==> config.mk <==
export PLATFORM = ihp-sg13g2
export DESIGN_NAME = tl_phase_sched_flat
export DESIGN_NICKNAME = d
export VERILOG_FILES = /design/src/rtl/tl_phase_sched_if.sv /design/src/rtl/tl_phase_sched.sv /design/src/flat_wrapper.sv
export SDC_FILE = /design/constraint.sdc
export NUM_CORES = 1
export LEC_CHECK = 0
export BUFFER_PORTS_ARGS = -buffer_cell sg13g2_buf_2
export CAP_MARGIN = 15
export CORE_UTILIZATION = 35
export DETAILED_ROUTE_END_ITERATION = 8
export SYNTH_ARGS = -nofsm -noshare
export SYNTH_HDL_FRONTEND = slang
export SYNTH_SLANG_ARGS = --single-unit
==> constraint.sdc <==
create_clock -name clk -period 3.4 [get_ports clk]
set_input_delay 0.68 -clock clk [delete_from_list [all_inputs] [get_ports clk]]
set_output_delay 0.68 -clock clk [all_outputs]
set_load 0.02 [all_outputs]
==> src/rtl/tl_phase_sched_if.sv <==
// Sensor inputs and lamp outputs of the two-road phase scheduler.
// The walk-request signals exist only when TL_PED_EN is defined.
interface tl_phase_sched_if;
    logic       Ta;
    logic       Tb;
    logic [1:0] La;
    logic [1:0] Lb;
    logic [2:0] phase;
`ifdef TL_PED_EN
    logic       ped_req;
    logic       ped_walk;

    modport master (output Ta, Tb, ped_req, input La, Lb, phase, ped_walk);
    modport slave  (input Ta, Tb, ped_req, output La, Lb, phase, ped_walk);
`else
    modport master (output Ta, Tb, input La, Lb, phase);
    modport slave  (input Ta, Tb, output La, Lb, phase);
`endif
endinterface

==> src/rtl/tl_phase_sched.sv <==
// Two-road traffic-light phase scheduler: one Moore FSM plus a saturating dwell timer.
// Optional pedestrian walk phase is built when TL_PED_EN is defined.
//
//  state | meaning
//  AG    | road A green, road B red
//  AY    | road A yellow, road B red
//  AR    | both red, clearing towards B (walk phase when requested)
//  BG    | road B green, road A red
//  BY    | road B yellow, road A red
//  BR    | both red, clearing towards A (walk phase when requested)
module tl_phase_sched #(
    parameter int CNT_W     = 8,
    parameter int GREEN_MIN = 4,
    parameter int GREEN_MAX = 12,
    parameter int YELLOW_T  = 3,
    parameter int ALLRED_T  = 2,
    parameter int PED_T     = 6
) (
    input logic             clk,
    input logic             reset,
    tl_phase_sched_if.slave bus
);

    typedef enum logic [2:0] {
        AG = 3'd0,
        AY = 3'd1,
        AR = 3'd2,
        BG = 3'd3,
        BY = 3'd4,
        BR = 3'd5
    } state_t;

    localparam logic [CNT_W-1:0] MIN_LAST = CNT_W'(GREEN_MIN - 1);
    localparam logic [CNT_W-1:0] MAX_LAST = CNT_W'(GREEN_MAX - 1);
    localparam logic [CNT_W-1:0] YEL_LAST = CNT_W'(YELLOW_T - 1);
    localparam logic [CNT_W-1:0] RED_LAST = CNT_W'(ALLRED_T - 1);
    localparam logic [CNT_W-1:0] PED_LAST = CNT_W'(PED_T - 1);

    if (GREEN_MIN < 1 || GREEN_MAX < GREEN_MIN || YELLOW_T < 1 || ALLRED_T < 1 ||
        PED_T < ALLRED_T || CNT_W < 1 || CNT_W > 31 ||
        (1 << CNT_W) <= GREEN_MAX || (1 << CNT_W) <= PED_T) begin : g_bad_param
        $error("tl_phase_sched: illegal parameter set");
    end

    state_t           state;
    state_t           state_nx;
    logic [CNT_W-1:0] tmr;
    logic             want_b;
    logic             want_a;
    logic [CNT_W-1:0] red_last;
    logic [1:0]       la;
    logic [1:0]       lb;

`ifdef TL_PED_EN
    logic ped_pend;
    logic walk;
    logic enter_red;

    // Pending walk request behaves like opposing demand on either green.
    assign want_b    = (!bus.Ta && bus.Tb) || ped_pend;
    assign want_a    = (!bus.Tb && bus.Ta) || ped_pend;
    assign red_last  = walk ? PED_LAST : RED_LAST;
    assign enter_red = (state == AY && state_nx == AR) || (state == BY && state_nx == BR);

    always_ff @(posedge clk) begin
        if (reset) begin
            ped_pend <= 1'b0;
            walk     <= 1'b0;
        end else if (enter_red) begin
            walk     <= ped_pend;
            ped_pend <= bus.ped_req;
        end else begin
            if (bus.ped_req)
                ped_pend <= 1'b1;
            if (state_nx != state)
                walk <= 1'b0;
        end
    end

    assign bus.ped_walk = walk && (state == AR || state == BR);
`else
    assign want_b   = !bus.Ta && bus.Tb;
    assign want_a   = !bus.Tb && bus.Ta;
    assign red_last = RED_LAST;
`endif

    always_ff @(posedge clk) begin
        if (reset) begin
            state <= AG;
            tmr   <= '0;
        end else begin
            state <= state_nx;
            if (state_nx != state)
                tmr <= '0;
            else if (tmr != '1)
                tmr <= tmr + 1'b1;
        end
    end

    always_comb begin
        state_nx = state;
        case (state)
            AG: if ((tmr >= MIN_LAST && want_b) || (tmr >= MAX_LAST && bus.Tb)) state_nx = AY;
            AY: if (tmr == YEL_LAST) state_nx = AR;
            AR: if (tmr == red_last) state_nx = BG;
            BG: if ((tmr >= MIN_LAST && want_a) || (tmr >= MAX_LAST && bus.Ta)) state_nx = BY;
            BY: if (tmr == YEL_LAST) state_nx = BR;
            BR: if (tmr == red_last) state_nx = AG;
            default: state_nx = AG;
        endcase
    end

    always_comb begin
        la = 2'b10;
        lb = 2'b10;
        case (state)
            AG: la = 2'b00;
            AY: la = 2'b01;
            BG: lb = 2'b00;
            BY: lb = 2'b01;
            default: ;
        endcase
    end

    assign bus.La    = la;
    assign bus.Lb    = lb;
    assign bus.phase = state;

endmodule

==> src/flat_wrapper.sv <==
// flat-port wrapper written by rule: the top's interface ports become plain ports
module tl_phase_sched_flat 
#(
    parameter int CNT_W     = 8,
    parameter int GREEN_MIN = 4,
    parameter int GREEN_MAX = 12,
    parameter int YELLOW_T  = 3,
    parameter int ALLRED_T  = 2,
    parameter int PED_T     = 6
)
  (clk, reset, bus_Ta, bus_Tb, bus_La, bus_Lb, bus_phase);
  tl_phase_sched_if bus_i ();
  input logic clk;
  input logic reset;
  input wire logic [$bits(bus_i.Ta)-1:0] bus_Ta;
  input wire logic [$bits(bus_i.Tb)-1:0] bus_Tb;
  output wire logic [$bits(bus_i.La)-1:0] bus_La;
  output wire logic [$bits(bus_i.Lb)-1:0] bus_Lb;
  output wire logic [$bits(bus_i.phase)-1:0] bus_phase;
  assign bus_i.Ta = bus_Ta;
  assign bus_i.Tb = bus_Tb;
  assign bus_La = bus_i.La;
  assign bus_Lb = bus_i.Lb;
  assign bus_phase = bus_i.phase;
  tl_phase_sched #(.CNT_W(CNT_W), .GREEN_MIN(GREEN_MIN), .GREEN_MAX(GREEN_MAX), .YELLOW_T(YELLOW_T), .ALLRED_T(ALLRED_T), .PED_T(PED_T)) u_core (.clk(clk), .reset(reset), .bus(bus_i));
endmodule
==> impl_metrics.tcl <==
set metrics [dict create \
    r2r_slack_ns 1.91 \
    wl_mm 2.30 \
    hp-class "reg2reg" \
    maxCapViolations 0 \
    ant_nets 0 \
    place_area_um2 1480 \
    drtIter0Drc 55 \
    cts.sinks 11 \
    drcViolationCount 0 \
    hold_violations 0 \
    syn_to_final_growth_pct 11.9 \
    slew_viol_final 0 \
    yosys_warnings 1 \
    design_area_um2 1520 \
    slew_headroom 0.872 \
    tritoncts "built" \
    setup_tns_ns 0 \
    grt_pass1_vias 694 \
    dieArea_um2 9440 \
    drt-wirelength-per-cell_um 19.5 \
    r2r_cells 7 \
    crit-reg2reg-launch "u_core.bus.phase[2]" \
    firstDrtPassIters 4 \
    setup_viol 0 \
    grt_pass1_wl_mm 3.96 \
    cp_cell_sequence "buf_1 -> inv_1 -> nor2_1 -> buf_2" \
    fin_nets 123 \
    ys_top_cells_by_area "dfrbpq_1 (40%), a21oi_1 (8.0%), nor3_1 (6.0%)" \
    clock-root-buffer "buf_2" \
    antenna_found_initial 0 \
    power_density_nw_per_um2 161 \
    rows 16 \
    numPortBuffers 10 \
    ios 11 \
    fin_crit_ns 1.56 \
    crit_type "reg2out" \
    start_util 0.361 \
    vias 699 \
    arrival_ns 0.88 \
    min_period_over_period 0.459 \
    r2r-end "u_core.tmr[1]" \
    fin_skew_ns 0.00867 \
    worstHoldStart "u_core.tmr[0]" \
    peakVddDrop_mv 1.47 \
    nWellTaps 0 \
    dp_hpwl_mm 1.79 \
    holdPathEnd "u_core.tmr[0]" \
    antenna_cells 0 \
    synth_area_um2 1350 \
    grt_overflow 0 \
    rsz0062_at_grt "false" \
    yosysMostFrequentCell "a21oi_1" \
    htree_levels 1 \
    drive_gt1_frac 0.144 \
    ys_ff_latch 11 \
    track_usage 0.0376 \
    status "completed" \
    fillerInstances 255 \
    drv_fanout 0 \
    cts_hold_buf 0 \
    grt_max_degree 9 \
    fmax_mhz 640 \
    synthTopCellsByCount "a21oi_1 (12), dfrbpq_1 (11), nor3_1 (9)" \
    routed_via_density 5.92 \
    dieWidth_um 97.2 \
    cts_resized 0 \
    gp_congestion 0.436 \
    cts_buffer_depth 2 \
    cts_setup_buffers 0 \
    worst_path_largest_cell_delay_ns 0.23 \
    avgSynthCellArea_um2 14.2 \
    syn_inst 95 \
    synth_top_area_cell "dfrbpq_1" \
    yosysSeqAreaShare 0.398 \
    yosysUniqueCellTypes 30 \
    die_y_um 97.2 \
    core_um2 3740 \
    critPathMaxFanout 8 \
    path_clk_slew_ns 0.07 \
    worstHoldPathCells 1 \
    cellLeakagePower_nw 140 \
    crit_path_end_kind "output port" \
    yosysTopAreaCellShare 0.398 \
    start_kind "flop" \
    worst_pin_slew_ns 0.320 \
    ys.flop_type "dfrbpq_1" \
    required_ns 2.72 \
    clk_latency_ns 0.17 \
    cts_buffers 3 \
    cp_slowest_cell "dfrbpq_1" \
]
routing by layer:
layer,vias to the layer above,global-route usage,routed length (um)
Metal1,375,-,-
Metal2,306,0.0995,1280
Metal3,18,0.0566,965
Metal4,0,0,54
Metal5,-,0,0
sequential cells by signal, summed over array words and instances (netlist names):
register	flops
u_core.bus.phase	3
u_core.tmr	8
cell families (layout without fill, tap and decap cells):
| logic type | after synthesis | in the layout | synth area share |
|---|---|---|---|
| compound gates | 26 | 26 | 0.201 |
| xor+xnor | 1 | 1 | 0.0107 |
| buf+inv | 12 | 25 | 0.0751 |
| flops | 11 | 11 | 0.398 |
| other cells | 1 | 11 | 0.00536 |
| simple gates | 44 | 44 | 0.310 |
worst max-delay path: cells and delay by family, from the launching register on:
family | cells | cell delay [ns]
DFF | 1 | 0.23
buffers and inverters | 3 | 0.40
and+or+nand+nor | 1 | 0.08
layout by cell type, fill, tap and decap left out, types with 2 or more instances in the layout:
master / instances
buf_1: 4
nand2b_1: 2
nand2_1: 3
and2_1: 2
nor2_1: 6
nand3b_1: 2
inv_1: 8
dfrbpq_1: 11
tiehi: 11
nand3_1: 5
o21ai_1: 5
buf_2: 13
or2_1: 2
nor4_1: 2
nor3_1: 9
a21o_1: 5
a221oi_1: 2
nor2b_1: 5
a21oi_1: 12
cell type report:
| type | instances | area (um^2) | share of cell area |
|---|---|---|---|
| multi-input combinational | 71 | 706 | 0.466 |
| sequential | 11 | 539 | 0.356 |
| timing repair buffer | 14 | 120 | 0.0790 |
| tie | 11 | 79.8 | 0.0527 |
| inverter | 7 | 38.1 | 0.0251 |
| clock buffer | 3 | 27.2 | 0.0180 |
| clock inverter | 1 | 5.44 | 0.00359 |
power by group:
group	switching, W	total [W]	internal (W)
Clock	0.0000280	0.0000467	0.0000185
Combinational	0.0000111	0.0000179	0.00000684
Sequential	0.00000228	0.000180	0.000177
through the flow:
step	hold slack [ns]	power (W)	worst slack, ns	utilization	instances
2_1_floorplan	0.288	0.000198	1.90	-	105
3_3_place_gp	0.292	0.000200	1.77	0.396	114
3_5_place_dp	0.283	0.000201	1.73	0.396	114
4_1_cts	0.302	0.000246	1.83	0.405	118
5_1_grt	0.339	0.000254	1.74	0.405	118
6_report	0.294	0.000244	1.84	0.405	118
how the worst max path moves through the flow:
stage                             start       endpoint  slack [ns]
global placement                 bus_Tb  u_core.tmr[5]        1.77
finish              u_core.bus.phase[0]      bus_La[0]        1.84
CTS                 u_core.bus.phase[0]      bus_La[0]        1.83
global route        u_core.bus.phase[2]  u_core.tmr[5]        1.74
floorplan           u_core.bus.phase[1]      bus_Lb[1]        1.90
detailed placement               bus_Ta  u_core.tmr[5]        1.73
(Power assumes the default switching activity.)
